The PDK used here is IHP SG13G2 with a modified .lib file: the timing, capacitance and power values were changed, while the .lef, .gds and wire RC files are unchanged. All results below are for the modified .lib, and differ from what the original PDK gives.

<file path="config.mk">
export PLATFORM = ihp-sg13g2
export DESIGN_NAME = vec_operand_streamer_flat
export DESIGN_NICKNAME = d
export VERILOG_FILES = /design/src/rtl/vec_operand_streamer_pkg.sv /design/src/rtl/vec_operand_streamer_if.sv /design/src/rtl/vec_operand_streamer_fifo.sv /design/src/rtl/vec_operand_streamer.sv /design/src/flat_wrapper.sv
export SDC_FILE = /design/constraint.sdc
export NUM_CORES = 1
export LEC_CHECK = 0
export BUFFER_PORTS_ARGS = -buffer_cell sg13g2_buf_2
export CORE_MARGIN = 20
export CORE_UTILIZATION = 25
export CTS_BUF_LIST = sg13g2_buf_4 sg13g2_buf_8
export DETAILED_ROUTE_END_ITERATION = 16
export LIB_FILES = /design/modified/sg13g2_stdcell_typ_1p20V_25C.lib
export SYNTH_ARGS = -nofsm -noshare
export SYNTH_HDL_FRONTEND = slang
export SYNTH_SLANG_ARGS = --single-unit
</file>
<file path="constraint.sdc">
create_clock -name clk -period 14.7 [get_ports clk]
set_clock_uncertainty 0.2 [all_clocks]
set_input_delay 2.94 -clock clk [delete_from_list [all_inputs] [get_ports clk]]
set_output_delay 2.94 -clock clk [all_outputs]
set_load 0.02 [all_outputs]
</file>
<file path="src/rtl/vec_operand_streamer_pkg.sv">
// Shared types and constants for the vector operand streamer.
package vec_operand_streamer_pkg;

    localparam int unsigned FSIZE     = 32;
    localparam int unsigned VS_ADDR_W = 12;

    typedef struct packed {
        logic [VS_ADDR_W-1:0] src1;
        logic [VS_ADDR_W-1:0] src2;
        logic [VS_ADDR_W:0]   len;
        logic [FSIZE-1:0]     p;
    } vec_stream_cmd_t;

    typedef enum logic [1:0] {
        ST_IDLE,
        ST_ISSUE,
        ST_DRAIN
    } vs_state_t;

endpackage

</file>
<file path="src/rtl/vec_operand_streamer_if.sv">
// Command, operand-memory read and beat-stream signals of the streamer.
interface vec_operand_streamer_if
    import vec_operand_streamer_pkg::*;
#(
    parameter int unsigned ADDR_W = VS_ADDR_W
);
    logic              cmd_valid;
    logic              cmd_ready;
    logic [ADDR_W-1:0] cmd_src1;
    logic [ADDR_W-1:0] cmd_src2;
    logic [ADDR_W:0]   cmd_len;
    logic [FSIZE-1:0]  cmd_p;
    logic              hold;
    logic              mem1_rd_en;
    logic [ADDR_W-1:0] mem1_rd_addr;
    logic [FSIZE-1:0]  mem1_rd_data;
    logic              mem2_rd_en;
    logic [ADDR_W-1:0] mem2_rd_addr;
    logic [FSIZE-1:0]  mem2_rd_data;
    logic [FSIZE-1:0]  op1;
    logic [FSIZE-1:0]  op2;
    logic [FSIZE-1:0]  p;
    logic              out_valid;
    logic              out_last;
    logic              busy;
    logic              done;

    // Streamer side
    modport master (
        input  cmd_valid, cmd_src1, cmd_src2, cmd_len, cmd_p, hold,
               mem1_rd_data, mem2_rd_data,
        output cmd_ready, mem1_rd_en, mem1_rd_addr, mem2_rd_en, mem2_rd_addr,
               op1, op2, p, out_valid, out_last, busy, done
    );

    // Command source, memories and beat consumer side
    modport slave (
        output cmd_valid, cmd_src1, cmd_src2, cmd_len, cmd_p, hold,
               mem1_rd_data, mem2_rd_data,
        input  cmd_ready, mem1_rd_en, mem1_rd_addr, mem2_rd_en, mem2_rd_addr,
               op1, op2, p, out_valid, out_last, busy, done
    );

endinterface

</file>
<file path="src/rtl/vec_operand_streamer_fifo.sv">
// Fixed-latency shift-register delay line (CYCLES stages, reset to zero).
module FifoBuffer #(
    parameter int unsigned DATA_SIZE = 2,
    parameter int unsigned CYCLES    = 1
) (
    input  logic                 clk,
    input  logic                 rst,
    input  logic [DATA_SIZE-1:0] in_data,
    output logic [DATA_SIZE-1:0] out_data
);
    logic [DATA_SIZE-1:0] stage_q [CYCLES];

    // Shift the input through CYCLES register stages
    always_ff @(posedge clk or posedge rst) begin
        if (rst) begin
            for (int unsigned i = 0; i < CYCLES; i++) begin
                stage_q[i] <= '0;
            end
        end else begin
            stage_q[0] <= in_data;
            for (int unsigned i = 1; i < CYCLES; i++) begin
                stage_q[i] <= stage_q[i-1];
            end
        end
    end

    assign out_data = stage_q[CYCLES-1];

endmodule

</file>
<file path="src/rtl/vec_operand_streamer.sv">
// Issues paired operand-memory reads for one vector command and streams
// aligned op1/op2/p beats with valid/last framing, then pulses done.
module vec_operand_streamer
    import vec_operand_streamer_pkg::*;
#(
    parameter int unsigned ADDR_W = VS_ADDR_W,
    parameter int unsigned RD_LAT = 1
) (
    input  logic                   clk,
    input  logic                   rst,
    vec_operand_streamer_if.master bus
);
    localparam int unsigned     FLT_W   = $clog2(RD_LAT + 3);
    localparam logic [ADDR_W:0] LEN_ONE = (ADDR_W + 1)'(1);
    localparam logic [FLT_W-1:0] FLT_ONE = FLT_W'(1);

    vs_state_t         state_q, state_d;
    logic [ADDR_W-1:0] src1_q, src2_q;
    logic [ADDR_W:0]   len_q, cnt_q;
    logic [FSIZE-1:0]  p_q, op1_q, op2_q;
    logic              out_valid_q, out_last_q, done_q;
    logic [FLT_W-1:0]  inflight_q, inflight_d;
    logic              accept, issue, issue_last, drained, done_d;
    logic [1:0]        tag_out;

    // Valid/last tags travel alongside the memory read latency
    FifoBuffer #(
        .DATA_SIZE(2),
        .CYCLES   (RD_LAT)
    ) u_tag_delay (
        .clk     (clk),
        .rst     (rst),
        .in_data ({issue, issue_last}),
        .out_data(tag_out)
    );

    // Issue decode, in-flight bookkeeping and next-state logic
    always_comb begin
        state_d    = state_q;
        accept     = (state_q == ST_IDLE) && bus.cmd_valid;
        issue      = (state_q == ST_ISSUE) && !bus.hold;
        issue_last = issue && (cnt_q == len_q - LEN_ONE);
        inflight_d = inflight_q;
        if (issue && !out_valid_q) begin
            inflight_d = inflight_q + FLT_ONE;
        end else if (!issue && out_valid_q) begin
            inflight_d = inflight_q - FLT_ONE;
        end
        // Looking at the post-update count registers done one cycle after the
        // final beat, which also yields the two-cycle zero-length turnaround.
        drained = (inflight_d == '0);
        done_d  = (state_q == ST_DRAIN) && drained;
        case (state_q)
            ST_IDLE:  if (bus.cmd_valid) state_d = (bus.cmd_len == '0) ? ST_DRAIN : ST_ISSUE;
            ST_ISSUE: if (issue_last) state_d = ST_DRAIN;
            ST_DRAIN: if (drained) state_d = ST_IDLE;
            default:  state_d = ST_IDLE;
        endcase
    end

    // State, command latch, issue counter and in-flight counter
    always_ff @(posedge clk or posedge rst) begin
        if (rst) begin
            state_q    <= ST_IDLE;
            src1_q     <= '0;
            src2_q     <= '0;
            len_q      <= '0;
            p_q        <= '0;
            cnt_q      <= '0;
            inflight_q <= '0;
            done_q     <= 1'b0;
        end else begin
            state_q    <= state_d;
            inflight_q <= inflight_d;
            done_q     <= done_d;
            if (accept) begin
                src1_q <= bus.cmd_src1;
                src2_q <= bus.cmd_src2;
                len_q  <= bus.cmd_len;
                p_q    <= bus.cmd_p;
                cnt_q  <= '0;
            end else if (issue) begin
                cnt_q <= cnt_q + LEN_ONE;
            end
        end
    end

    // Output register: capture memory data together with its delayed tags
    always_ff @(posedge clk or posedge rst) begin
        if (rst) begin
            out_valid_q <= 1'b0;
            out_last_q  <= 1'b0;
            op1_q       <= '0;
            op2_q       <= '0;
        end else begin
            out_valid_q <= tag_out[1];
            out_last_q  <= tag_out[1] & tag_out[0];
            if (tag_out[1]) begin
                op1_q <= bus.mem1_rd_data;
                op2_q <= bus.mem2_rd_data;
            end
        end
    end

    // Drive the interface outputs
    always_comb begin
        bus.cmd_ready    = (state_q == ST_IDLE);
        bus.busy         = (state_q != ST_IDLE);
        bus.mem1_rd_en   = issue;
        bus.mem2_rd_en   = issue;
        bus.mem1_rd_addr = issue ? src1_q + cnt_q[ADDR_W-1:0] : '0;
        bus.mem2_rd_addr = issue ? src2_q + cnt_q[ADDR_W-1:0] : '0;
        bus.op1          = op1_q;
        bus.op2          = op2_q;
        bus.p            = p_q;
        bus.out_valid    = out_valid_q;
        bus.out_last     = out_last_q;
        bus.done         = done_q;
    end

endmodule

</file>
<file path="src/flat_wrapper.sv">
// flat-port wrapper written by rule: the top's interface ports become plain ports
module vec_operand_streamer_flat import vec_operand_streamer_pkg::*;
#(
    parameter int unsigned ADDR_W = VS_ADDR_W,
    parameter int unsigned RD_LAT = 1
)
  (clk, rst, bus_cmd_valid, bus_cmd_src1, bus_cmd_src2, bus_cmd_len, bus_cmd_p, bus_hold, bus_mem1_rd_data, bus_mem2_rd_data, bus_cmd_ready, bus_mem1_rd_en, bus_mem1_rd_addr, bus_mem2_rd_en, bus_mem2_rd_addr, bus_op1, bus_op2, bus_p, bus_out_valid, bus_out_last, bus_busy, bus_done);
  vec_operand_streamer_if #(.ADDR_W(ADDR_W)) bus_i ();
  input  logic clk;
  input  logic rst;
  input wire logic [$bits(bus_i.cmd_valid)-1:0] bus_cmd_valid;
  input wire logic [$bits(bus_i.cmd_src1)-1:0] bus_cmd_src1;
  input wire logic [$bits(bus_i.cmd_src2)-1:0] bus_cmd_src2;
  input wire logic [$bits(bus_i.cmd_len)-1:0] bus_cmd_len;
  input wire logic [$bits(bus_i.cmd_p)-1:0] bus_cmd_p;
  input wire logic [$bits(bus_i.hold)-1:0] bus_hold;
  input wire logic [$bits(bus_i.mem1_rd_data)-1:0] bus_mem1_rd_data;
  input wire logic [$bits(bus_i.mem2_rd_data)-1:0] bus_mem2_rd_data;
  output wire logic [$bits(bus_i.cmd_ready)-1:0] bus_cmd_ready;
  output wire logic [$bits(bus_i.mem1_rd_en)-1:0] bus_mem1_rd_en;
  output wire logic [$bits(bus_i.mem1_rd_addr)-1:0] bus_mem1_rd_addr;
  output wire logic [$bits(bus_i.mem2_rd_en)-1:0] bus_mem2_rd_en;
  output wire logic [$bits(bus_i.mem2_rd_addr)-1:0] bus_mem2_rd_addr;
  output wire logic [$bits(bus_i.op1)-1:0] bus_op1;
  output wire logic [$bits(bus_i.op2)-1:0] bus_op2;
  output wire logic [$bits(bus_i.p)-1:0] bus_p;
  output wire logic [$bits(bus_i.out_valid)-1:0] bus_out_valid;
  output wire logic [$bits(bus_i.out_last)-1:0] bus_out_last;
  output wire logic [$bits(bus_i.busy)-1:0] bus_busy;
  output wire logic [$bits(bus_i.done)-1:0] bus_done;
  assign bus_i.cmd_valid = bus_cmd_valid;
  assign bus_i.cmd_src1 = bus_cmd_src1;
  assign bus_i.cmd_src2 = bus_cmd_src2;
  assign bus_i.cmd_len = bus_cmd_len;
  assign bus_i.cmd_p = bus_cmd_p;
  assign bus_i.hold = bus_hold;
  assign bus_i.mem1_rd_data = bus_mem1_rd_data;
  assign bus_i.mem2_rd_data = bus_mem2_rd_data;
  assign bus_cmd_ready = bus_i.cmd_ready;
  assign bus_mem1_rd_en = bus_i.mem1_rd_en;
  assign bus_mem1_rd_addr = bus_i.mem1_rd_addr;
  assign bus_mem2_rd_en = bus_i.mem2_rd_en;
  assign bus_mem2_rd_addr = bus_i.mem2_rd_addr;
  assign bus_op1 = bus_i.op1;
  assign bus_op2 = bus_i.op2;
  assign bus_p = bus_i.p;
  assign bus_out_valid = bus_i.out_valid;
  assign bus_out_last = bus_i.out_last;
  assign bus_busy = bus_i.busy;
  assign bus_done = bus_i.done;
  vec_operand_streamer #(.ADDR_W(ADDR_W), .RD_LAT(RD_LAT)) u_core (.clk(clk), .rst(rst), .bus(bus_i));
endmodule
</file>
<file path="ihp-sg13g2_excerpts/config.mk">
# Some lines of ihp-sg13g2/config.mk
# A value set with ?= is a default, which the design's own settings replace.
export DONT_USE_CELLS += \
sg13g2_lgcp_1 \
sg13g2_sighold \
sg13g2_slgcp_1 \
sg13g2_dfrbp_2
export IO_PLACER_V ?= Metal2
export IO_PLACER_H ?= Metal3
export MIN_ROUTING_LAYER    ?= Metal2
export MAX_ROUTING_LAYER    ?= Metal5
</file>
<file path="ihp-sg13g2_excerpts/tech.lef">
# Some lines of ihp-sg13g2/lef/sg13g2_tech.lef
LAYER Metal1
  TYPE ROUTING ;
  DIRECTION HORIZONTAL ;
  PITCH 0.42 ;
  WIDTH 0.16 ;
END Metal1
LAYER Metal2
  TYPE ROUTING ;
  DIRECTION VERTICAL ;
  PITCH 0.48 ;
  WIDTH 0.20 ;
END Metal2
LAYER Metal3
  TYPE ROUTING ;
  DIRECTION HORIZONTAL ;
  PITCH 0.42 ;
  WIDTH 0.20 ;
END Metal3
LAYER Metal4
  TYPE ROUTING ;
  DIRECTION VERTICAL ;
  PITCH 0.48 ;
  WIDTH 0.20 ;
END Metal4
LAYER Metal5
  TYPE ROUTING ;
  DIRECTION HORIZONTAL ;
  PITCH 0.42 ;
  WIDTH 0.20 ;
END Metal5
# Some lines of ihp-sg13g2/lef/sg13g2_stdcell.lef
SITE CoreSite
  CLASS CORE ;
  SIZE 0.48 BY 3.78 ;
END CoreSite
</file>
<file path="ihp-sg13g2_excerpts/setRC.tcl">
# Some lines of ihp-sg13g2/setRC.tcl
# kohm/um and pF/um, for estimates until the routed wires are extracted.
set_layer_rc -layer Metal2 -resistance 2.53519E-03 -capacitance 1.69121E-04
set_layer_rc -layer Metal3 -resistance 1.54329E-03 -capacitance 1.82832E-04
set_layer_rc -layer Metal4 -resistance 6.31424E-04 -capacitance 1.66454E-04
set_layer_rc -layer Metal5 -resistance 6.84051E-04 -capacitance 8.57431E-05
set_wire_rc -signal -resistance 2.07259E-03 -capacitance 1.73072E-04
set_wire_rc -clock -resistance 2.48603E-03 -capacitance 1.44812E-04
</file>
<file path="ihp-sg13g2_excerpts/modified/cells.lib">
/* modified .lib: these are not the original PDK's values */
/* Excerpt of the modified library that the flow read. Cells: for some kinds of gate, the type with
   the most instances after synthesis of run 1. Some cells of the worst setup path after synthesis
   of run 1 are included. Delay tables are given for some arcs of that path, cut to the rows and
   columns near its slews and loads. Where several tables fit an arc's edges, the slowest sets its
   delay; tables that set no delay on this path are left out. Further tables are examples, with
   their first few index points only. Other cells, attributes and tables are omitted. */
/* /design/modified/sg13g2_stdcell_typ_1p20V_25C.lib (modified) */
library (sg13g2_stdcell_typ_1p20V_25C) {
  delay_model : table_lookup;
  capacitive_load_unit (1,pf);
  leakage_power_unit : "1pW";
  time_unit : "1ns";
  voltage_unit : "1V";
  nom_voltage : 1.2;
  power_lut_template (POWER_7x7ds1) {
    variable_1 : input_transition_time;
    variable_2 : total_output_net_capacitance;
  }
  lu_table_template (TIMING_DELAY_7x7ds1) {
    variable_1 : input_net_transition;
    variable_2 : total_output_net_capacitance;
  }
  power_lut_template (passive_POWER_7x1ds1) {
    variable_1 : input_transition_time;
  }
  cell (sg13g2_a21o_1) {
    area : 12.7008;
    pin (X) {
      direction : "output";
      function : "((A1*A2)+B1)";
      timing () {
        related_pin : "A1";
        timing_sense : positive_unate;
        timing_type : combinational;
        when : "!B1";
        cell_fall (TIMING_DELAY_7x7ds1) {
          index_1 ("0.0966, 0.174, 0.3294");
          index_2 ("0.001, 0.0234, 0.039");
          values ( \
            "0.145078, 0.221614, 0.264317", \
            "0.168984, 0.247616, 0.290644", \
            "0.203792, 0.286778, 0.330358" \
          );
        }
      }
    }
    pin (A1) {
      direction : "input";
      capacitance : 0.00277193;
    }
    pin (A2) {
      direction : "input";
      capacitance : 0.00286349;
    }
    pin (B1) {
      direction : "input";
      capacitance : 0.00268426;
    }
  }
  cell (sg13g2_a21oi_1) {
    area : 9.072;
    cell_leakage_power : 164.847;
    pin (Y) {
      direction : "output";
      function : "!((A1*A2)+B1)";
    }
    pin (A1) {
      direction : "input";
      capacitance : 0.0030742;
    }
    pin (A2) {
      direction : "input";
      capacitance : 0.00311048;
    }
    pin (B1) {
      direction : "input";
      capacitance : 0.00293586;
    }
  }
  cell (sg13g2_and2_1) {
    area : 9.072;
    cell_leakage_power : 155.499;
    pin (X) {
      direction : "output";
      function : "(A*B)";
      timing () {
        related_pin : "A";
        timing_sense : positive_unate;
        timing_type : combinational;
        cell_rise (TIMING_DELAY_7x7ds1) {
          index_1 ("0.0186, 0.0966");
          index_2 ("0.001, 0.0234, 0.039");
          values ( \
            "0.108065, 0.220184, 0.29142", \
            "0.160534, 0.274239, 0.345351" \
          );
        }
      }
    }
    pin (A) {
      direction : "input";
      capacitance : 0.0031782;
    }
    pin (B) {
      direction : "input";
      capacitance : 0.00317015;
    }
  }
  cell (sg13g2_buf_1) {
    area : 7.2576;
    cell_leakage_power : 146.722;
    pin (X) {
      direction : "output";
      function : "A";
    }
    pin (A) {
      direction : "input";
      capacitance : 0.00282924;
    }
  }
  cell (sg13g2_buf_4) {
    area : 14.5152;
    pin (X) {
      direction : "output";
      function : "A";
      timing () {
        related_pin : "A";
        timing_sense : positive_unate;
        timing_type : combinational;
        cell_rise (TIMING_DELAY_7x7ds1) {
          index_1 ("0.0966, 0.174, 0.3294");
          index_2 ("0.001, 0.0936, 0.156");
          values ( \
            "0.213868, 0.359773, 0.442979", \
            "0.269931, 0.420535, 0.50342", \
            "0.35343, 0.514229, 0.595017" \
          );
        }
      }
    }
    pin (A) {
      direction : "input";
      capacitance : 0.00462769;
    }
  }
  cell (sg13g2_dfrbpq_1) {
    area : 48.9888;
    cell_leakage_power : 566.673;
    pin (Q) {
      direction : "output";
      function : "IQ";
      timing () {
        related_pin : "CLK";
        timing_sense : non_unate;
        timing_type : rising_edge;
        cell_rise (TIMING_DELAY_7x7ds1) {
          index_1 ("0.0186, 0.0966");
          index_2 ("0.001, 0.0234");
          values ( \
            "0.212584, 0.301316", \
            "0.263681, 0.353195" \
          );
        }
      }
    }
    pin (CLK) {
      direction : "input";
      capacitance : 0.00340671;
      internal_power () {
        rise_power (passive_POWER_7x1ds1) {
          index_1 ("0.0186, 0.0966, 0.174");
          values ( \
            "0.0167911, 0.016204, 0.0162441" \
          );
        }
      }
    }
    pin (D) {
      direction : "input";
      capacitance : 0.00174613;
    }
    pin (RESET_B) {
      direction : "input";
      capacitance : 0.00625659;
    }
    ff (IQ,IQN) {
      clear : "RESET_B'";
      clocked_on : "CLK";
      next_state : "D";
    }
  }
  cell (sg13g2_inv_1) {
    area : 5.4432;
    cell_leakage_power : 93.2447;
    pin (Y) {
      direction : "output";
      function : "!(A)";
      timing () {
        related_pin : "A";
        timing_sense : negative_unate;
        timing_type : combinational;
        cell_rise (TIMING_DELAY_7x7ds1) {
          index_1 ("0.0186, 0.0966, 0.174");
          index_2 ("0.001, 0.0234, 0.039, 0.0648");
          values ( \
            "0.0248833, 0.102725, 0.155046, 0.241413", \
            "0.0481984, 0.154129, 0.208534, 0.295181", \
            "0.0598458, 0.194846, 0.255597, 0.346003" \
          );
        }
      }
    }
    pin (A) {
      direction : "input";
      capacitance : 0.00367034;
    }
  }
  cell (sg13g2_mux2_1) {
    area : 18.144;
    cell_leakage_power : 322.704;
    pin (X) {
      direction : "output";
      function : "(!S*A0)+(S*A1)";
      timing () {
        related_pin : "A0";
        timing_sense : positive_unate;
        timing_type : combinational;
        cell_rise (TIMING_DELAY_7x7ds1) {
          index_1 ("0.0186, 0.0966, 0.174");
          index_2 ("0.001, 0.0234, 0.039");
          values ( \
            "0.0964255, 0.182619, 0.236797", \
            "0.13977, 0.226369, 0.280665", \
            "0.169266, 0.256955, 0.311426" \
          );
        }
      }
      internal_power () {
        related_pin : "S";
        rise_power (POWER_7x7ds1) {
          index_1 ("0.0186, 0.0966, 0.174");
          index_2 ("0.001, 0.0234, 0.039");
          values ( \
            "0.0108921, 0.0113488, 0.0113818", \
            "0.0107825, 0.0112161, 0.0112862", \
            "0.0107451, 0.0110937, 0.0111676" \
          );
        }
      }
    }
    pin (A0) {
      direction : "input";
      capacitance : 0.00333666;
    }
    pin (A1) {
      direction : "input";
      capacitance : 0.00346153;
    }
    pin (S) {
      direction : "input";
      capacitance : 0.00606037;
    }
  }
  cell (sg13g2_nand2_1) {
    area : 7.2576;
    cell_leakage_power : 108.057;
    pin (Y) {
      direction : "output";
      function : "!(A*B)";
    }
    pin (A) {
      direction : "input";
      capacitance : 0.00409802;
    }
    pin (B) {
      direction : "input";
      capacitance : 0.00422893;
    }
  }
  cell (sg13g2_nand4_1) {
    area : 10.8864;
    pin (Y) {
      direction : "output";
      function : "!(A*B*C*D)";
      timing () {
        related_pin : "B";
        timing_sense : negative_unate;
        timing_type : combinational;
        cell_rise (TIMING_DELAY_7x7ds1) {
          index_1 ("0.0186, 0.0966, 0.174");
          index_2 ("0.001, 0.0234");
          values ( \
            "0.0418662, 0.12684", \
            "0.0802486, 0.18515", \
            "0.101603, 0.232458" \
          );
        }
      }
    }
    pin (A) {
      direction : "input";
      capacitance : 0.00407686;
    }
    pin (B) {
      direction : "input";
      capacitance : 0.00427468;
    }
    pin (C) {
      direction : "input";
      capacitance : 0.00430128;
    }
    pin (D) {
      direction : "input";
      capacitance : 0.00425906;
    }
  }
  cell (sg13g2_nor2_1) {
    area : 7.2576;
    cell_leakage_power : 82.9235;
    pin (Y) {
      direction : "output";
      function : "!(A+B)";
      timing () {
        related_pin : "A";
        timing_sense : negative_unate;
        timing_type : combinational;
        cell_rise (TIMING_DELAY_7x7ds1) {
          index_1 ("0.0186, 0.0966, 0.174");
          index_2 ("0.001, 0.0234");
          values ( \
            "0.0541128, 0.223063", \
            "0.0846377, 0.263212", \
            "0.101224, 0.298243" \
          );
        }
      }
    }
    pin (A) {
      direction : "input";
      capacitance : 0.00425695;
    }
    pin (B) {
      direction : "input";
      capacitance : 0.00408668;
    }
  }
  cell (sg13g2_o21ai_1) {
    area : 9.072;
    cell_leakage_power : 126.64;
    pin (Y) {
      direction : "output";
      function : "!((A1+A2)*B1)";
      timing () {
        related_pin : "A1";
        timing_sense : negative_unate;
        timing_type : combinational;
        cell_rise (TIMING_DELAY_7x7ds1) {
          index_1 ("0.0186, 0.0966, 0.174");
          index_2 ("0.001, 0.0234, 0.039");
          values ( \
            "0.111625, 0.373457, 0.552743", \
            "0.159232, 0.427573, 0.607332", \
            "0.190186, 0.473888, 0.654304" \
          );
        }
      }
    }
    pin (A1) {
      direction : "input";
      capacitance : 0.00333783;
    }
    pin (A2) {
      direction : "input";
      capacitance : 0.00330719;
    }
    pin (B1) {
      direction : "input";
      capacitance : 0.00317753;
    }
  }
  cell (sg13g2_or2_1) {
    area : 9.072;
    cell_leakage_power : 110.299;
    pin (X) {
      direction : "output";
      function : "(A+B)";
      timing () {
        related_pin : "A";
        timing_sense : positive_unate;
        timing_type : combinational;
        cell_rise (TIMING_DELAY_7x7ds1) {
          index_1 ("0.0186, 0.0966");
          index_2 ("0.001, 0.0234, 0.039");
          values ( \
            "0.0580577, 0.126011, 0.170747", \
            "0.0963363, 0.164829, 0.209619" \
          );
        }
      }
    }
    pin (A) {
      direction : "input";
      capacitance : 0.00264156;
    }
    pin (B) {
      direction : "input";
      capacitance : 0.00245792;
    }
  }
  cell (sg13g2_xnor2_1) {
    area : 14.5152;
    cell_leakage_power : 296.046;
    pin (Y) {
      direction : "output";
      function : "!(A^B)";
      timing () {
        related_pin : "A";
        timing_sense : non_unate;
        timing_type : combinational;
        cell_rise (TIMING_DELAY_7x7ds1) {
          index_1 ("0.0186, 0.0966");
          index_2 ("0.001, 0.0234");
          values ( \
            "0.0592917, 0.203192", \
            "0.0893122, 0.238255" \
          );
        }
      }
      internal_power () {
        related_pin : "B";
        rise_power (POWER_7x7ds1) {
          index_1 ("0.0186, 0.0966, 0.174");
          index_2 ("0.001, 0.0234, 0.039");
          values ( \
            "0.00787511, 0.00784238, 0.00766372", \
            "0.0075413, 0.00769737, 0.00765944", \
            "0.00754682, 0.00771117, 0.00765673" \
          );
        }
      }
    }
    pin (A) {
      direction : "input";
      capacitance : 0.00652128;
    }
    pin (B) {
      direction : "input";
      capacitance : 0.00590244;
    }
  }
}
</file>
Results with the modified .lib:
* The excerpt's cells in the synthesized netlist of run 1
** Instances and area
- dfrbpq_1 :: number 155, total area 7593.3 µm²
- mux2_1 :: number 132, total area 2395.0 µm²
- nor2_1 :: number 60, total area 435.5 µm²
- xnor2_1 :: number 53, total area 769.3 µm²
- o21ai_1 :: number 41, total area 372.0 µm²
- nand2_1 :: number 32, total area 232.2 µm²
- buf_1 :: number 30, total area 217.7 µm²
- a21oi_1 :: number 16, total area 145.2 µm²
- inv_1 :: number 13, total area 70.8 µm²
- and2_1 :: number 12, total area 108.9 µm²
- a21o_1 :: number 11, total area 139.7 µm²
- nand4_1 :: number 8, total area 87.1 µm²
- or2_1 :: number 8, total area 72.6 µm²
- buf_4 :: number 6, total area 87.1 µm²
- types not in the excerpt (20) :: number 105, total area 1282.6 µm²
- all cells :: number 682, total area 14008.8 µm²

* Cell delays on the worst setup path before layout of run 1
Ideal clock, no wire load.
** Launch
- Path kind :: input -> output
- Arrival at the input port :: 2.9400 ns
** Arcs
- nor2_1 :: timing arc A->Y, edges fall->rise, slew at the input 0.0000 ns, load capacitance 0.0076 pF, cell delay 0.0957 ns
- nand2_1 :: timing arc B->Y, edges rise->fall, slew at the input 0.1168 ns, load capacitance 0.0108 pF, cell delay 0.1493 ns
- inv_1 :: timing arc A->Y, edges fall->rise, slew at the input 0.1214 ns, load capacitance 0.0339 pF, cell delay 0.2052 ns
- buf_4 :: timing arc A->X, edges rise->rise, slew at the input 0.1866 ns, load capacitance 0.0627 pF, cell delay 0.3776 ns
- nand3_1 :: timing arc B->Y, edges rise->fall, slew at the input 0.1560 ns, load capacitance 0.0052 pF, cell delay 0.1626 ns
- a21o_1 :: timing arc A1->X, edges fall->fall, slew at the input 0.1243 ns, load capacitance 0.0041 pF, cell delay 0.1645 ns
- nand4_1 :: timing arc B->Y, edges fall->rise, slew at the input 0.0388 ns, load capacitance 0.0200 pF, cell delay 0.1283 ns
** At the end point
- Arrival :: 4.2232 ns
- Data required time :: 11.5600 ns
- Path slack :: 7.3368 ns

Results with the modified .lib:
==> results of run 1 <==
critical path, delay by kind of cell:
kind	cells	cell delay [ns]
buffers and inverters	4	1.49
AND/OR/NAND/NOR	4	0.49
AO/OA/AOI/OAI	2	0.29
Yosys cell counts, drive strengths merged, types with 5 or more instances:
library cell,instances
o21ai,41
nor3,18
xor2,16
nor2,62
nand4,8
nand2b,5
dfrbpq,155
a21oi,16
and2,13
mux2,132
a221oi,5
xnor2,53
nand3,11
inv,15
or2,11
nand2,32
a21o,11
nor2b,7
nor4,12
buf,42
a22oi,6
registers in the layout, summed over array words and instances (netlist names), 12 cells and up:
| signal | count |
|---|---|
| u_core.bus.op1 | 32 |
| u_core.bus.op2 | 32 |
| u_core.bus.p | 32 |
| u_core.cnt_q | 13 |
| u_core.len_q | 13 |
| u_core.src1_q | 12 |
| u_core.src2_q | 12 |
through the flow:
stage	total power [mW]	area (sq um)	std cells	utilization (%)
global placement	1.86	16400	967	30.1
detailed placement	1.87	16400	967	30.1
CTS	2.25	17600	1021	32.3
finish	2.23	17600	1021	32.3
global route	2.33	17600	1021	32.3
floorplan	1.69	14000	682	-
logic make-up (layout without fill, tap and decap cells):
logic type	Yosys count	after routing	synth area share, %
AOI/OAI and AO/OA	79	79	5.67
xor gates and xnor gates	69	69	7.15
DFF	155	155	54.2
and+or+nand+nor	190	190	11.9
buffers and inverters	57	396	3.95
muxes	132	132	17.1
worst paths after layout:
| kind | startpoint | depth (start not counted) | slack (ns) | end |
|---|---|---|---|---|
| max | bus_hold | 10 | 6.35 | bus_mem1_rd_addr[10] |
| min | u_core.inflight_q[1] | 1 | 0.23 | u_core.inflight_q[1] |
| max reg2reg | u_core.state_q[0] | 6 | 11.21 | u_core.bus.p[29] |
| min reg2reg | u_core.inflight_q[1] | 1 | 0.23 | u_core.inflight_q[1] |
| max in group asynchronous | rst | 6 | 9.15 | u_core.bus.op2[15] |
| min in group asynchronous | rst | 2 | 2.64 | u_core.bus.op1[26] |
power by group through the flow:
stage	combinational (mW)	sequential (mW)	clock, mW
final	0.593	1.25	0.388
after global routing	0.643	1.27	0.416
after CTS	0.601	1.26	0.395
after detailed placement	0.601	1.27	0
after global placement	0.592	1.27	0
after floorplan	0.392	1.30	0
layer usage:
layer | up-vias | wire, microns | track usage (%) | share of wire [%]
Metal5 | - | 0 | 0 | 0
Metal3 | 47 | 15800 | 9.75 | 47
Metal4 | 0 | 240 | 0 | 0.72
Metal2 | 2709 | 17500 | 13.2 | 52
Metal1 | 3155 | - | - | -
final cells by class:
class	count	area (sq um)
inverter	15	85.3
sequential	155	7590
clock buffer	49	1160
clock inverter	5	27.2
fill	3514	36900
multi-input combinational	470	5860
timing repair buffer	327	2850
==> results.toml, run 1 <==
[worst_setup_path]
crit_type = "in -> out"
crit_arrival_ns = 5.21
worstPathCellList = "buf_2, nor2_1, nand2_1, buf_1, buf_1, nor3_1, o21ai_1, a21o_1, nand4_1, buf_2"
crit_slowest_cell = "buf_1"
cp-start-kind = "input port"
critPathMaxFanout = 8
critPathMaxStageDelay_ns = 0.59
worstPathRequired_ns = 11.56
crit_path_end_kind = "output port"

[yosys]
synth_seq_cells = 155
synth_area_leaders = "dfrbpq_1, mux2_1, xnor2_1"
synthDistinctLibCells = 34
netlist.area_leader.share_pct = 54.2
syn_area_sq_um = 14000
yosys.area.top_type = "dfrbpq_1"
syn_nets = 819
netlist_instances = 682
synth_ff_type = "dfrbpq_1"
seq_area_frac_synth_pct = 54.2
yosys_warnings = 1
synth_area_per_cell_sq_um = 20.5

[layout]
drive_gt1_share_pct = 31.6
final_net_count = 1155
final_cell_mix = "buf_2, dfrbpq_1, mux2_1"
antennaDiodeCount = 0
synthToLayoutAreaGrowth_pct = 25.5
final_common_cell = "buf_2"

[clock_tree]
cts_root_buf = "buf_8"
postCtsSetupBuffers = 0
clk_path_buf_depth = 3
cts_tree = "done"
cts.sinks = 155
cts-resized-gates = 0
clock_latency_ns = 0.70
cts_max_level = 5
clk_pin_slew_ns = 0.05
numCtsBuffers = 49
ctsHoldBuffers = 0

[timing]
finalHoldViolCount = 0
slew_violations = 0
finalSetupTns_ns = 0
finalCritPeriodShare_pct = 56.8
period_minus_slack_ns = 8.35
slew_headroom_pct = 76.9
rsz0062_at_grt = "no"
whs_ns = 0.234
drv_fanout = 1
setup_violations = 0
worst_slack_ns = 6.35
worst_pin_slew_ns = 0.580
max_freq_ghz = 0.120

[power]
leakagePower_nw = 3680
power.density_nw_per_um2 = 127
intPower_mw = 1.68
pwr-share-seq_pct = 56.1
peakVddDrop_v = 0.00176
clkPwrFrac_pct = 17.4
p_sw_mw = 0.554
combPwrFrac_pct = 26.5
p_sw_share_pct = 24.8

[grt]
grt_pass1_wl_microns = 48600
grt-ovfl-total = 0
grt_pass1_vias = 6489
grt_max_degree = 17
antenna_found_initial = 0
grt_usage_pct = 5.66

[floorplanning]
rows = 61
fp.dieArea_sq_um = 76600
chipWidth_microns = 277
core-area_sq_um = 54500
die_y_microns = 277
initial_utilization_pct = 25.7
num_tap_cells = 0
ios = 264

[job]
drv_cap = 0

[detailed_routing]
wire_per_inst_microns = 32.8
ant_nets = 0
wirelength_microns = 33500
drt_iter0_markers = 224
vias = 5911
drt_pass1_iterations = 4
via_per_inst = 5.79
drc = 0

[outcome]
violations = "fanout limit"
status = "complete, but fails checks"

[place]
portBuffers = 263
gp_congestion = 0.587
dp_hpwl_microns = 27300
place_ws_ns = 6.28

[min_path]
hold_class = "reg -> reg"
Power figures use the tool's default switching activity.
==> inputs of run 2 (changes only) <==
==> constraint.sdc (replaced) <==
create_clock -name clk -period 7.5 [get_ports clk]
set_clock_uncertainty 0.2 [all_clocks]
set_input_delay 1.5 -clock clk [delete_from_list [all_inputs] [get_ports clk]]
set_output_delay 1.5 -clock clk [all_outputs]
set_load 0.02 [all_outputs]
Results with the modified .lib:
==> results.toml, run 2 (synthesized netlist as in run 1, its figures left out) <==
[outcome]
status = "complete, but fails checks"
violations = "fanout limit"

[floorplanning]
core-area_sq_um = 54500
rows = 61
initial_utilization_pct = 25.7
die_y_microns = 277
chipWidth_microns = 277
fp.dieArea_sq_um = 76600
num_tap_cells = 0
ios = 264

[clock_tree]
cts_max_level = 5
numCtsBuffers = 49
cts-resized-gates = 0
cts_tree = "done"
cts_root_buf = "buf_8"
clk_pin_slew_ns = 0.06
clock_latency_ns = 0.70
postCtsSetupBuffers = 0
cts.sinks = 155
ctsHoldBuffers = 0
clk_path_buf_depth = 3

[layout]
synthToLayoutAreaGrowth_pct = 25.7
final_cell_mix = "buf_2, dfrbpq_1, mux2_1"
drive_gt1_share_pct = 31.7
final_common_cell = "buf_2"
antennaDiodeCount = 0
fin_util_pct = 32.3
final_net_count = 1160

[grt]
grt_pass1_vias = 6467
antenna_found_initial = 0
grt_util_metal2_pct = 13.0
busiest_layer = "Metal2"
grt_max_degree = 17
grt-ovfl-total = 0
grt_usage_pct = 5.63
grtUsagemetal4_pct = 0.157
grt_pass1_wl_microns = 48600
metal3_usage_pct = 9.70

[detailed_routing]
ant_nets = 0
vias = 5899
drc = 0
dr_wl_metal4_microns = 504
wl_metal2_microns = 17400
via_per_inst = 5.75
wirelength_microns = 33600
wl_metal3_microns = 15700
drt_iter0_markers = 266
wire_per_inst_microns = 32.7
drt_pass1_iterations = 4

[timing]
max_freq_ghz = 0.170
slew_violations = 0
setup_violations = 0
drv_fanout = 1
finalCritPeriodShare_pct = 78.5
worst_slack_ns = 1.61
finalSetupTns_ns = 0
finalHoldViolCount = 0
rsz0062_at_grt = "no"
period_minus_slack_ns = 5.89
worst_pin_slew_ns = 0.565
whs_ns = 0.202
slew_headroom_pct = 77.5

[worst_setup_path]
crit_type = "reg -> out"
worstPathRequired_ns = 5.80
cp-start-kind = "flop"
crit_arrival_ns = 4.19
crit_path_end_kind = "output port"
critPathMaxFanout = 6

[power]
leakagePower_nw = 3660
intPower_mw = 3.29
p_total_mw = 4.39
peakVddDrop_v = 0.00299
p_sw_share_pct = 25.0
combPwrFrac_pct = 26.5
p_sw_mw = 1.09
power.density_nw_per_um2 = 249
clkPwrFrac_pct = 17.4
pwr-share-seq_pct = 56.1

[place]
place_ws_ns = 2.10
dp_hpwl_microns = 27300
gp_congestion = 0.584
portBuffers = 263

[min_path]
hold_class = "reg -> reg"

[job]
drv_cap = 0
run 2: power groups by stage:
stage / registers [mW] / logic, mW / clock network [mW]
global route: 2.49 / 1.26 / 0.817
global placement: 2.49 / 1.16 / 0
detailed placement: 2.49 / 1.17 / 0
CTS: 2.46 / 1.18 / 0.780
finish: 2.46 / 1.16 / 0.763
floorplan: 2.55 / 0.769 / 0
run 2: worst paths after layout:
path / startpoint / endpoint / slack (ns) / cells after the start
worst min register to register: u_core.u_tag_delay.out_data[0] / u_core.bus.out_last / 0.20 / 1
worst max register to register: u_core.state_q[0] / u_core.src1_q[8] / 4.24 / 7
worst min-delay path: u_core.u_tag_delay.out_data[0] / u_core.bus.out_last / 0.20 / 1
max in group asynchronous: rst / u_core.bus.p[21] / 3.84 / 6
min in group asynchronous: rst / u_core.src1_q[10] / 1.25 / 2
worst max-delay path: u_core.cnt_q[2] / bus_mem2_rd_addr[11] / 1.61 / 11
run 2: final cells by class:
cell class	count	area, sq um
sequential	155	7590
timing repair buffer	332	2890
inverter	15	85.3
clock inverter	5	27.2
fill	3553	36800
multi-input combinational	470	5860
clock buffer	49	1160
run 2: routing by layer:
metal,vias to the layer above,part of all wire [%]
Metal1,3171,-
Metal2,2665,52
Metal3,61,47
Metal4,2,1.5
Metal5,-,0.018
run 2: worst max-delay path, stage by stage, from the launching register on:
cell and delay (ns):
dfrbpq_1 0.33, buf_1 0.31, and2_1 0.24, a21oi_1 0.10
o21ai_1 0.17, a221oi_1 0.43, nor2_1 0.32, o21ai_1 0.55
o21ai_1 0.31, o21ai_1 0.27, nand3_1 0.18, buf_2 0.28
run 2: stage by stage:
| stage | instance area [sq um] | std cells |
|---|---|---|
| 2_1_floorplan | 14000 | 682 |
| 3_3_place_gp | 16400 | 972 |
| 3_5_place_dp | 16400 | 972 |
| 4_1_cts | 17600 | 1026 |
| 5_1_grt | 17600 | 1026 |
| 6_report | 17600 | 1026 |
==> inputs of run 3 (changes only) <==
==> constraint.sdc (replaced) <==
create_clock -name clk -period 6.03 [get_ports clk]
set_clock_uncertainty 0.2 [all_clocks]
set_input_delay 1.206 -clock clk [delete_from_list [all_inputs] [get_ports clk]]
set_output_delay 1.206 -clock clk [all_outputs]
set_load 0.02 [all_outputs]
Results with the modified .lib:
==> results.toml, run 3 (synthesized netlist as in run 1, its figures left out) <==
[grt]
grt_max_degree = 17
grt_usage_pct = 5.70
grt-ovfl-total = 0
antenna_found_initial = 0
grt_pass1_wl_microns = 49200
grt_pass1_vias = 6563

[clock_tree]
clk_path_buf_depth = 3
cts-resized-gates = 0
cts_tree = "done"
clk_pin_slew_ns = 0.06
cts_root_buf = "buf_8"
ctsHoldBuffers = 0
postCtsSetupBuffers = 0
cts.sinks = 155
clock_latency_ns = 0.70
numCtsBuffers = 49
cts_max_level = 5

[detailed_routing]
drc = 0
vias = 5992
ant_nets = 0
wire_per_inst_microns = 32.6
drt_pass1_iterations = 4
drt_iter0_markers = 225
wirelength_microns = 33500
via_per_inst = 5.83

[timing]
worst_pin_slew_ns = 0.554
setup_violations = 0
slew_headroom_pct = 77.9
finalSetupTns_ns = 0
drv_fanout = 1
finalHoldViolCount = 0
finalCritPeriodShare_pct = 90.1
rsz0062_at_grt = "no"
slew_violations = 0
period_minus_slack_ns = 5.43
max_freq_ghz = 0.184

[power]
power.density_nw_per_um2 = 309
peakVddDrop_v = 0.00962
leakagePower_nw = 3660

[outcome]
violations = "fanout limit"
status = "complete, but fails checks"

[place]
dp_hpwl_microns = 27000
place_inst = 974
portBuffers = 263
gp_congestion = 0.585

[floorplanning]
num_tap_cells = 0
chipWidth_microns = 277
fp.dieArea_sq_um = 76600
core-area_sq_um = 54500
die_y_microns = 277
initial_utilization_pct = 25.7
rows = 61
ios = 264

[layout]
final_net_count = 1162
final_common_cell = "buf_2"
fin_util_pct = 32.4
synthToLayoutAreaGrowth_pct = 25.8
drive_gt1_share_pct = 31.6
final_cell_mix = "buf_2, dfrbpq_1, mux2_1"
finalNonFillerCells = 1028
antennaDiodeCount = 0
multi_input_area_sq_um = 5860
num-fill-cells = 3561
seqCellArea_sq_um = 7590

[worst_setup_path]
crit_arrival_ns = 4.02
cp-start-kind = "flop"
crit_type = "reg -> out"
critPathMaxFanout = 6
worstPathRequired_ns = 4.62
crit_path_end_kind = "output port"

[job]
drv_cap = 0

[min_path]
hold_class = "reg -> reg"
[run 3: cell types whose count changed in the layout (fill, tap and decap cells not counted), sizes merged]
cell | before | now
buf | 381 | 383
[run 3: power by group]
group          internal (mW)  switching (mW)
registers               2.84           0.227
logic                  0.692           0.750
clock network          0.561           0.377
[run 3: through the flow]
step | total power [mW] | hold slack [ns] | worst slack (ns) | area (sq um)
floorplan | 4.13 | 0.0817 | 0.204 | 14000
global placement | 4.55 | 0.190 | 1.03 | 16400
detailed placement | 4.56 | 0.188 | 1.05 | 16400
CTS | 5.50 | 0.203 | 0.479 | 17600
global route | 5.69 | 0.227 | 0.174 | 17600
finish | 5.45 | 0.208 | 0.599 | 17600
[run 3: final timing paths]
| check | from | endpoint | slack [ns] | depth (start not counted) |
|---|---|---|---|---|
| hold reg to reg | u_core.u_tag_delay.out_data[0] | u_core.bus.out_last | 0.21 | 1 |
| setup reg to reg | u_core.state_q[1] | u_core.state_q[1] | 2.86 | 11 |
| setup / recovery | u_core.cnt_q[2] | bus_mem2_rd_addr[11] | 0.60 | 11 |
| hold / removal | u_core.u_tag_delay.out_data[0] | u_core.bus.out_last | 0.21 | 1 |
| max in group asynchronous | rst | u_core.src2_q[1] | 3.03 | 5 |
| min in group asynchronous | rst | u_core.cnt_q[3] | 1.03 | 2 |
[run 3: cell type report]
class | count | share of cell area (%)
Sequential cell | 155 | 43.1
Multi-Input combinational cell | 470 | 33.3
Timing Repair Buffer | 334 | 16.5
Clock buffer | 49 | 6.56
Inverter | 15 | 0.484
Clock inverter | 5 | 0.154
[run 3: worst max-delay path, cell delays in order, from the launching register on]
cell and delay, ns:
dfrbpq_1 0.33, buf_1 0.32, and2_1 0.24, o21ai_1 0.17, o21ai_1 0.18, a221oi_1 0.33
nor2_1 0.31, o21ai_1 0.42, o21ai_1 0.29, o21ai_1 0.27, nand3_1 0.19, buf_2 0.27
[run 3: layer usage]
metal	routed length [microns]	vias to the layer above	global-route usage (%)	part of all wire, %
Metal1	-	3170	-	-
Metal2	17400	2736	13.4	52
Metal3	15700	86	9.74	47
Metal4	451	0	0	1.3
Metal5	0	-	0	0
